--- config.mk ---
export PLATFORM = ihp-sg13g2
export DESIGN_NAME = health_controller
export DESIGN_NICKNAME = d
export VERILOG_FILES = /design/src/rtl/health_pkg.sv /design/src/rtl/frame_countdown.sv /design/src/rtl/health_controller.sv
export SDC_FILE = /design/constraint.sdc
export NUM_CORES = 1
export LEC_CHECK = 0
export BUFFER_PORTS_ARGS = -buffer_cell sg13g2_buf_2
export CORE_MARGIN = 20
export CORE_UTILIZATION = 37
export CTS_BUF_LIST = sg13g2_buf_8
export DETAILED_ROUTE_END_ITERATION = 6
export PLACE_DENSITY_LB_ADDON = 0.25
export SLEW_MARGIN = 0
export SYNTH_ARGS = -nofsm -noshare
export SYNTH_HDL_FRONTEND = slang
export SYNTH_HIERARCHICAL = 1
export SYNTH_SLANG_ARGS = --single-unit
--- constraint.sdc ---
create_clock -name clk -period 3.1 [get_ports clk]
set_input_delay 0.62 -clock clk [delete_from_list [all_inputs] [get_ports clk]]
set_output_delay 0.62 -clock clk [all_outputs]
set_load 0.02 [all_outputs]
--- src/rtl/health_pkg.sv ---
// Shared types and constants for the player health controller and the
// health-bar renderer thresholds.
package health_pkg;

   localparam int unsigned HEALTH_W       = 4;
   localparam int unsigned DEF_MAX_HEALTH = 3;

   typedef enum logic [1:0] {
      ALIVE,
      IFRAME,
      DEAD
   } state_t;

   // Counter width for a count of n frame ticks, never narrower than 1 bit.
   function automatic int unsigned cnt_width(input int unsigned n);
      return (n < 2) ? 1 : $clog2(n);
   endfunction

endpackage

--- src/rtl/frame_countdown.sv ---
// Loadable down-counter advanced by frame ticks; saturates at zero and
// reports it through a zero flag.
module frame_countdown
   import health_pkg::*;
#(
   parameter int unsigned WIDTH = 1
) (
   input  logic             clk,
   input  logic             rst_n,
   input  logic             clr,
   input  logic             load,
   input  logic             dec,
   input  logic [WIDTH-1:0] load_val,
   output logic             zero
);

   logic [WIDTH-1:0] cnt_q, cnt_d;

   always_comb begin
      cnt_d = cnt_q;
      if (clr) begin
         cnt_d = '0;
      end else if (load) begin
         cnt_d = load_val;
      end else if (dec && (cnt_q != '0)) begin
         cnt_d = cnt_q - WIDTH'(1);
      end
   end

   always_ff @(posedge clk or negedge rst_n) begin
      if (!rst_n) begin
         cnt_q <= '0;
      end else begin
         cnt_q <= cnt_d;
      end
   end

   assign zero = (cnt_q == '0);

endmodule

--- src/rtl/health_controller.sv ---
// Player health register with damage/heal arbitration, frame-counted
// invulnerability with bar blinking, and game-over detection.
module health_controller
   import health_pkg::*;
#(
   parameter int unsigned MAX_HEALTH   = DEF_MAX_HEALTH,
   parameter int unsigned INIT_HEALTH  = 3,
   parameter int unsigned IFRAME_TICKS = 60,
   parameter int unsigned BLINK_PERIOD = 8
) (
   input  logic                clk,
   input  logic                rst,
   input  logic                frame_tick,
   input  logic                hit,
   input  logic                heal,
   input  logic                restart,
   output logic [HEALTH_W-1:0] present_health,
   output logic                invincible,
   output logic                health_visible,
   output logic                game_over,
   output logic                hit_accepted
);

   localparam int unsigned IF_W = cnt_width(IFRAME_TICKS);
   localparam int unsigned BL_W = cnt_width(BLINK_PERIOD);

   state_t              state_q, state_d;
   logic [HEALTH_W-1:0] health_q, health_d;
   logic                visible_q, visible_d;
   logic                hit_acc_q, hit_acc_d;

   logic cnt_clr;
   logic if_load, if_dec, if_zero;
   logic bl_load, bl_dec, bl_zero;

   frame_countdown #(.WIDTH(IF_W)) u_iframe_cnt (
      .clk      (clk),
      .rst_n    (rst),
      .clr      (cnt_clr),
      .load     (if_load),
      .dec      (if_dec),
      .load_val (IF_W'(IFRAME_TICKS - 1)),
      .zero     (if_zero)
   );

   frame_countdown #(.WIDTH(BL_W)) u_blink_cnt (
      .clk      (clk),
      .rst_n    (rst),
      .clr      (cnt_clr),
      .load     (bl_load),
      .dec      (bl_dec),
      .load_val (BL_W'(BLINK_PERIOD - 1)),
      .zero     (bl_zero)
   );

   always_comb begin
      state_d   = state_q;
      health_d  = health_q;
      visible_d = visible_q;
      hit_acc_d = 1'b0;
      cnt_clr   = 1'b0;
      if_load   = 1'b0;
      if_dec    = 1'b0;
      bl_load   = 1'b0;
      bl_dec    = 1'b0;

      if (restart) begin
         state_d   = ALIVE;
         health_d  = HEALTH_W'(INIT_HEALTH);
         visible_d = 1'b1;
         cnt_clr   = 1'b1;
      end else begin
         unique case (state_q)
            ALIVE: begin
               // frame_tick is deliberately not looked at here, so a tick
               // coinciding with the hit does not shorten the new window.
               if (hit && (health_q != '0)) begin
                  health_d  = health_q - HEALTH_W'(1);
                  hit_acc_d = 1'b1;
                  if (health_q == HEALTH_W'(1)) begin
                     state_d = DEAD;
                  end else begin
                     state_d   = IFRAME;
                     if_load   = 1'b1;
                     bl_load   = 1'b1;
                     visible_d = 1'b0;
                  end
               end else if (heal && (health_q < HEALTH_W'(MAX_HEALTH))) begin
                  health_d = health_q + HEALTH_W'(1);
               end
            end
            IFRAME: begin
               if (heal && (health_q < HEALTH_W'(MAX_HEALTH))) begin
                  health_d = health_q + HEALTH_W'(1);
               end
               if (frame_tick) begin
                  if (if_zero) begin
                     state_d   = ALIVE;
                     visible_d = 1'b1;
                  end else begin
                     if_dec = 1'b1;
                     if (bl_zero) begin
                        bl_load   = 1'b1;
                        visible_d = ~visible_q;
                     end else begin
                        bl_dec = 1'b1;
                     end
                  end
               end
            end
            DEAD: begin
               health_d  = '0;
               visible_d = 1'b1;
            end
            default: begin
               state_d = ALIVE;
            end
         endcase
      end
   end

   always_ff @(posedge clk or negedge rst) begin
      if (!rst) begin
         state_q   <= ALIVE;
         health_q  <= HEALTH_W'(INIT_HEALTH);
         visible_q <= 1'b1;
         hit_acc_q <= 1'b0;
      end else begin
         state_q   <= state_d;
         health_q  <= health_d;
         visible_q <= visible_d;
         hit_acc_q <= hit_acc_d;
      end
   end

   assign present_health = health_q;
   assign invincible     = (state_q == IFRAME);
   assign game_over      = (state_q == DEAD);
   assign health_visible = visible_q;
   assign hit_accepted   = hit_acc_q;

endmodule

==> reports/summary.txt, run 1 <==
Area share of xor/xnor cells in the synthesized design: 0%
Worst-Skew Late Latency: 0.14 ns
Skew final: 0.00121 ns
Post-layout util: 44.8%
Die area: 13300 um2
CTS tree: done
PD cells: 309 nW/um2
TritonRoute pass-1 iters: 4
Tap cell count: 0
Worst Hold Class: reg -> reg
Mux share of post-synthesis cell area: 1.72%
Placed inst area: 2270 um2
Final Hold Vio Count: 0
Worst Max-Slew Pin Slew: 0.264 ns
Num rows: 19
Ys Warns: 5
Fin crit share: 56.5%
Die X: 115 um
# IOs: 14
Share of cells above drive strength 1: 16.1%
Pin count of the biggest net entering global routing: 9
Residual DRC: 0
Core area: 5380 um2
Clk pin slew, worst setup/hold paths: 0.03 ns
Gr usage total: 4.40%
Synth top area cells: dfrbpq_1, a21oi_1, inv_1
Input/output buffers: 13
FMAX: 571 MHz
Post-Syn Area per Cell: 14.3 um2
Max-Cap Viols: 0
Compound-Gate Fraction of Synth Area: 15.1%
DP HPWL: 3040 um
Gr busiest metal: Metal2
Tmin final: 1.75 ns
Crit path DAT: 1.77 ns
Syn Inst Count: 147
Top cells by instance count after synthesis: inv_1, dfrbpq_1, a21oi_1
Num CTS Buffers: 5
Most numerous cell in the Yosys netlist: inv_1
Post-CTS resize count: 0
Vias in the first global route: 1120
Pins over their fanout limit: 0
Setup bufs post-CTS: 0
Pre-CTS WS: 1.19 ns
Ant. Diodes: 0
First-pass GRT wire length: 6640 um
Hold_buf cts: 0
Yosys cell types: 35
Mapped Area: 2110 um2
Largest family of logic cells by synthesized area: simple AND/OR/NAND/NOR gates
WL final: 4010 um
TNS Setup: 0 ns
# nets final: 185
Worst setup EP type: register
Area grow syn2layout: 14.2%
Initial core utilization: 39.2%
GPL Wtd Cong: 0.494
Cell accounting for the most synthesized area: dfrbpq_1
Top FF cell, synth: dfrbpq_1
Antenna-violating nets left: 0
Crit Path Class: in -> reg
Yosys reg bits: 17
Required time of the critical path: 3.12 ns
Metal4 GRT Util: 0%
RSZ-0062 raised after global routing: no
Yosys top cell area share: 39.5%
Clock buffer depth: 2
Antenna violations before repair: 0
Crit-path max FO: 8
Grt Metal2 use: 11.3%
Cell area after layout: 2410 um2
Drt first-iter violations: 56
Average via count per standard cell: 6.36
Clk sinks: 17
Worst Slack Setup Final: 1.35 ns
Pleak: 191 nW
Total Power: 0.000745 W
Final setup viols: 0
Routed len/inst: 22.3 um
Register area share after synthesis: 39.5%
Status: complete, no violations
# H-tree levels: 2
Via count: 1145
Clk root buf: buf_8
Grt Metal3 use: 6.85%
Fin. max-slew vios: 0
Die Height: 115 um
Slew margin rel.: 89.5%
Startpoint Class: input port
Total gr overflow: 0
Simple-Gate Fraction of Synth Area: 34.3%
Worst vdd ir: 0.00263 V
worst max-delay path: stages:
cell      delay (ns)
buf_2           0.09
buf_1           0.16
nor4_2          0.28
nor2_1          0.13
a22oi_1         0.21
mux2_1          0.21
nand3b_1        0.09
power by group:
part           internal [W]  switching (W)
clock network      0.000122      0.0000664
logic             0.0000760      0.0000979
registers          0.000352      0.0000314
worst paths after layout:
check                                   endpoint  startpoint  slack, ns  depth (start not counted)
min in group asynchronous  u_iframe_cnt/cnt_q[5]         rst       0.65                          1
hold reg to reg                   health_visible  state_q[0]       0.32                          2
max in group asynchronous         health_visible         rst       2.15                          2
setup reg to reg           u_iframe_cnt/cnt_q[1]  state_q[0]       1.57                          8
hold / removal                    health_visible  state_q[0]       0.32                          2
setup / recovery           u_iframe_cnt/cnt_q[1]     restart       1.35                          7
kinds of logic (layout without fill, tap and decap cells):
kind of cell,after synthesis,after routing
and+or+nand+nor,71,71
AOI/OAI and AO/OA,32,32
buffers and inverters,23,49
DFF,17,17
other,2,9
muxes,2,2
layer usage:
| metal | wire length (um) | part of all wire (%) | vias up |
|---|---|---|---|
| Metal1 | - | - | 585 |
| Metal3 | 1740 | 43 | 33 |
| Metal5 | 0 | 0 | - |
| Metal4 | 88 | 2.2 | 0 |
| Metal2 | 2170 | 54 | 527 |
layout by cell type, fill, tap and decap left out, types with 6 or more instances in the layout:
master / synthesis / layout
nor3_1: 7 / 7
o21ai_1: 8 / 8
buf_1: 1 / 8
tiehi: 1 / 8
inv_1: 19 / 22
a21oi_1: 16 / 16
dfrbpq_1: 17 / 17
nor2_1: 6 / 6
nor2b_1: 7 / 7
nor4_1: 8 / 8
buf_2: 1 / 13
nand3_1: 10 / 10
state kept, by name, indices dropped and copies added (netlist names):
register	count
health_visible	1
hit_accepted	1
present_health	4
state_q	2
u_blink_cnt/cnt_q	3
u_iframe_cnt/cnt_q	6
through the flow:
| step | cells | hold slack (ns) |
|---|---|---|
| 2_1_floorplan | 154 | 0.334 |
| 3_3_place_gp | 172 | 0.296 |
| 3_5_place_dp | 172 | 0.313 |
| 4_1_cts | 180 | 0.322 |
| 5_1_grt | 180 | 0.342 |
| 6_report | 180 | 0.324 |
final cells by class:
cell class,count,area [um2]
fillers,359,2970
multi-input cells,105,1080
flip-flops and latches,17,833
repair buffers,21,176
inverters,20,122
clock buffers,5,118
tie cells,9,65.3
clock inverters,3,16.3
No activity file was read; power rests on OpenSTA's default activity.
==> inputs of run 2 (changes only) <==
- clock period: 3.1 -> 1.4 ns (I/O delays scaled with it)
==> run 2 against run 1 <==
Clock power grew 120%. Critical path depth is the same. Clock skew about the same. Sequential power grew 120%. Routed wire length down 3.7%. Largest cell class unchanged. Highest routed layer unchanged.
==> reports/summary.txt, run 2 (synthesis results as in run 1) <==
Status: complete, no violations
Skew final: 0.00132 ns
Gr usage total: 4.10%
FMAX: 760 MHz
Clk pin slew, worst setup/hold paths: 0.03 ns
Average via count per standard cell: 6.24
Via count: 1166
Crit-path slowest cell: dfrbpq_1
Required time of the critical path: 1.40 ns
TritonRoute pass-1 iters: 4
Total gr overflow: 0
Critical path launch point: present_health[3]
Fill count: 341
Worst setup EP type: register
Multi-input gate area: 1080 um2
Die Height: 115 um
Area grow syn2layout: 16.8%
DP HPWL: 2920 um
Clk sinks: 17
Antenna-violating nets left: 0
CP peak stage delay: 0.22 ns
Crit path capture: u_blink_cnt/cnt_q[0]
WHS: 0.305 ns
Seq. cell area: 836 um2
# nets final: 192
Die X: 115 um
GPL Wtd Cong: 0.501
Residual DRC: 0
Crit Path Class: reg -> reg
Final Hold Vio Count: 0
# H-tree levels: 2
Antenna violations before repair: 0
Worst Max-Slew Pin Slew: 0.255 ns
Tmin final: 1.32 ns
Worst Reg-to-Reg Cells: 7
Num rows: 19
Input/output buffers: 13
Vias in the first global route: 1056
Worst Hold Class: in -> async
Startpoint Class: register
Max-Cap Viols: 0
Reg2reg setup slack: 0.08 ns
Slew margin rel.: 89.8%
Core area: 5380 um2
Initial core utilization: 39.2%
Cell area after layout: 2460 um2
Clk root buf: buf_8
Commonest non-fill, non-tap cell in the layout: inv_1
Worst reg2reg startpoint: present_health[3]
Crit path DAT: 1.31 ns
Routed len/inst: 20.6 um
CTS tree: done
Placed inst area: 2310 um2
Num CTS Buffers: 5
Ant. Diodes: 0
Fin. max-slew vios: 0
Share of cells above drive strength 1: 16.6%
Worst-Skew Late Latency: 0.14 ns
RSZ-0062 raised after global routing: yes
Drt first-iter violations: 56
# IOs: 14
Pleak: 192 nW
Clock buffer depth: 2
Die area: 13300 um2
Tap cell count: 0
PD cells: 672 nW/um2
Max reg flops: 6
Final setup viols: 0
First-pass GRT wire length: 6130 um
Commonest cells after routing, fill and taps aside: inv_1, a21oi_1, dfrbpq_1, buf_1, buf_2
Worst vdd ir: 0.00887 V
Cells along the critical path: nor2_2 -> and2_1 -> nor4_2 -> buf_1 -> a21o_1 -> a21oi_1 -> a221oi_1
Worst reg2reg path endpoint: u_blink_cnt/cnt_q[0]
Fin crit share: 94.0%
Crit-path max FO: 8
Pins over their fanout limit: 0
Largest Register: u_iframe_cnt/cnt_q
Pin count of the biggest net entering global routing: 9
WL final: 3860 um
[run 2: cell types whose count changed in the layout (fill, tap and decap cells not counted)]
cell | previous run | this run
dfrbpq_2 | 0 | 2
dfrbpq_1 | 17 | 15
buf_1 | 8 | 15
[run 2: stage by stage]
step	power [W]	worst slack, ns	instances	util (%)	TNS [ns]
2_1_floorplan	0.00114	0.0645	154	-	0
3_3_place_gp	0.00124	0.0934	177	42.9	0
3_5_place_dp	0.00124	0.0598	177	42.9	0
4_1_cts	0.00166	0.0764	185	45.4	0
5_1_grt	0.00174	-0.0303	187	45.8	-0.0601
6_report	0.00165	0.0842	187	45.8	0
[run 2: report_power, final]
part	internal (W)	switching (W)
clock	0.000269	0.000142
combinational	0.000182	0.000213
sequential	0.000780	0.0000680
[run 2: how the worst min path moves through the flow]
stage	slack, ns	cells after the start	end
finish	0.31	1	u_iframe_cnt/cnt_q[0]
global route	0.30	1	u_iframe_cnt/cnt_q[0]
CTS	0.30	1	u_iframe_cnt/cnt_q[0]
detailed placement	0.33	2	present_health[3]
global placement	0.31	2	present_health[3]
floorplan	0.33	1	health_visible
[run 2: what timing repair did]
item,4_1_cts,5_1_grt
setup endpoints to repair,0,4
setup buffers,0,2
resized for setup,0,2
hold buffers,0,0
[run 2: cell type report]
| type | instances | area share [%] |
|---|---|---|
| Inverter | 20 | 4.94 |
| Clock buffer | 5 | 4.79 |
| Sequential cell | 17 | 34.0 |
| Tie cell | 9 | 2.65 |
| Clock inverter | 3 | 0.663 |
| Multi-Input combinational cell | 105 | 43.8 |
| Timing Repair Buffer | 28 | 9.21 |
[run 2: critical path, delay by kind of cell (launching register included)]
family	cells	cell delay, ns
compound gates	3	0.35
flops	1	0.22
buf+inv	1	0.20
simple gates	3	0.39
[run 2: metal layers]
metal	vias to the layer above	wire, um	GRT usage, %
Metal5	-	0	0
Metal4	0	173	0
Metal3	43	1720	6.82
Metal2	524	1960	9.96
Metal1	599	-	-
==> inputs of run 3 (changes only) <==
- CORE_MARGIN: 20 -> not set
- MAX_ROUTING_LAYER: not set -> Metal4
==> run 3 against run 2 <==
Die area down 8.5%. Highest routed layer unchanged. Critical path depth grew 2. Sequential share of layout area fell by 0.78 points. Largest cell class unchanged. Non-clock buffer count grew 7. Maximum frequency grew 1.6%. Via count shrank 2.2%. Global-route usage is 2.3 points higher. Worst hold slack gained 0.0044 ns. Critical endpoint is now u_iframe_cnt/cnt_q[2]. Register-to-register slack gained 0.02 ns.
==> reports/summary.txt, run 3 (synthesis results as in run 1) <==
# H-tree levels: 2
Startpoint Class: register
Net Sw Power: 0.000425 W
Tmin final: 1.29 ns
WHS: 0.309 ns
Seq. cell area: 835 um2
Clock buffer depth: 2
Final Hold Vio Count: 0
Max reg flops: 6
TritonRoute pass-1 iters: 4
Cells along the critical path: nor4_2 -> and2_2 -> nand2b_1 -> nor2_2 -> inv_1 -> a22oi_1 -> buf_1 -> or2_2 -> nand3_1
Vias in the first global route: 1134
Fin crit share: 92.5%
Antenna violations before repair: 0
Status: complete, no violations
Total gr overflow: 0
Clk pin slew, worst setup/hold paths: 0.02 ns
Fill count: 341
Drt first-iter violations: 41
Logic pwr share: 24.5%
Worst-Skew Late Latency: 0.14 ns
Max-Cap Viols: 0
Num rows: 19
Worst Max-Slew Pin Slew: 0.235 ns
Worst vdd ir: 0.00318 V
Die Height: 110 um
Die area: 12200 um2
Skew final: 0.00160 ns
# nets final: 199
Routed len/inst: 19.7 um
Final setup viols: 0
Required time of the critical path: 1.42 ns
WL final: 3820 um
Pleak: 187 nW
Cell count of the worst hold path: 2
Antenna-violating nets left: 0
Initial core utilization: 39.2%
Clock power share: 24.4%
Area grow syn2layout: 19.3%
Ant. Diodes: 0
Commonest cells after routing, fill and taps aside: inv_1, buf_1, a21oi_1, dfrbpq_1, buf_2
Worst Reg-to-Reg Cells: 9
Core area: 5380 um2
Via count: 1140
Clk sinks: 17
Beginning of the worst hold path: restart
Fin. max-slew vios: 0
Crit-path slowest cell: dfrbpq_2
Worst Hold Endpoint: health_visible
Sequential fraction of design power: 51.1%
Worst reg2reg startpoint: u_iframe_cnt/cnt_q[1]
Worst reg2reg path endpoint: u_iframe_cnt/cnt_q[2]
Worst Hold Class: in -> reg
CP peak stage delay: 0.20 ns
Slew margin rel.: 90.6%
Switching part of the total: 25.5%
# IOs: 14
PD cells: 663 nW/um2
Worst setup EP type: register
Reg2reg setup slack: 0.11 ns
Commonest non-fill, non-tap cell in the layout: inv_1
CTS tree: done
Internal: 0.00124 W
Cell Count Post-Placement: 179
Hold_buf cts: 0
Fin cells: 194
Tap cell count: 0
Input/output buffers: 13
Die X: 110 um
First-pass GRT wire length: 6380 um
Largest Register: u_iframe_cnt/cnt_q
Pin count of the biggest net entering global routing: 9
Residual DRC: 0
Share of cells above drive strength 1: 16.5%
Crit-path max FO: 6
Crit Path Class: reg -> reg
TNS Setup: 0 ns
Clk root buf: buf_8
Num CTS Buffers: 5
DP HPWL: 2940 um
Multi-input gate area: 1080 um2
GPL Wtd Cong: 0.561
Gr usage total: 6.38%
FMAX: 772 MHz
Crit path DAT: 1.32 ns
Pins over their fanout limit: 0
Average via count per standard cell: 5.88
-- run 3: changes by cell type in the layout (fill, tap and decap cells not counted), sizes merged --
| cell | change |
|---|---|
| buf | +7 |
-- run 3: stage by stage --
stage	utilization [%]	power (W)	instance area (um2)	worst slack, ns
global route	46.8	0.00175	2510	-0.00629
detailed placement	43.2	0.00124	2320	0.0430
CTS	45.7	0.00165	2460	0.0527
finish	46.8	0.00167	2510	0.105
global placement	43.2	0.00123	2320	0.0928
floorplan	-	0.00114	2160	0.0645
-- run 3: final cells by class --
type	count	area share, %
timing repair buffer	35	11.1
sequential	17	33.2
multi-input combinational	105	42.9
clock inverter	3	0.649
inverter	20	4.83
tie	9	2.60
clock buffer	5	4.69
-- run 3: what timing repair did --
item | CTS | global route
setup endpoints to repair | 0 | 3
setup buffers | 0 | 7
resized for setup | 0 | 3
-- run 3: per-layer routing --
layer   routed length [um]  track usage [%]  share of wire, %
Metal2                2010             11.8                53
Metal5                   0                -                 0
Metal3                1730             7.13                45
Metal4                  77                0               2.0
-- run 3: power by group through the flow --
stage | registers (W) | logic, W | clock network (W)
2_1_floorplan | 0.000836 | 0.000306 | 0
3_5_place_dp | 0.000854 | 0.000387 | 0
6_report | 0.000852 | 0.000409 | 0.000407
3_3_place_gp | 0.000852 | 0.000375 | 0
4_1_cts | 0.000849 | 0.000390 | 0.000410
5_1_grt | 0.000861 | 0.000456 | 0.000436
-- run 3: worst max-delay path, delay by kind of cell (launching register included) --
kind                   cells  cell delay [ns]
AND/OR/NAND/NOR            6             0.67
flip-flops                 1             0.20
buffers and inverters      2             0.20
AO/OA/AOI/OAI              1             0.11
-- run 3: worst max path at each step --
stage / start / to / slack, ns
finish: u_iframe_cnt/cnt_q[1] / u_iframe_cnt/cnt_q[2] / 0.11
detailed placement: hit / u_iframe_cnt/cnt_q[2] / 0.04
CTS: u_iframe_cnt/cnt_q[1] / u_iframe_cnt/cnt_q[3] / 0.05
global placement: hit / u_iframe_cnt/cnt_q[2] / 0.09
floorplan: present_health[2] / u_iframe_cnt/cnt_q[1] / 0.06
global route: u_iframe_cnt/cnt_q[2] / u_iframe_cnt/cnt_q[3] / -0.006
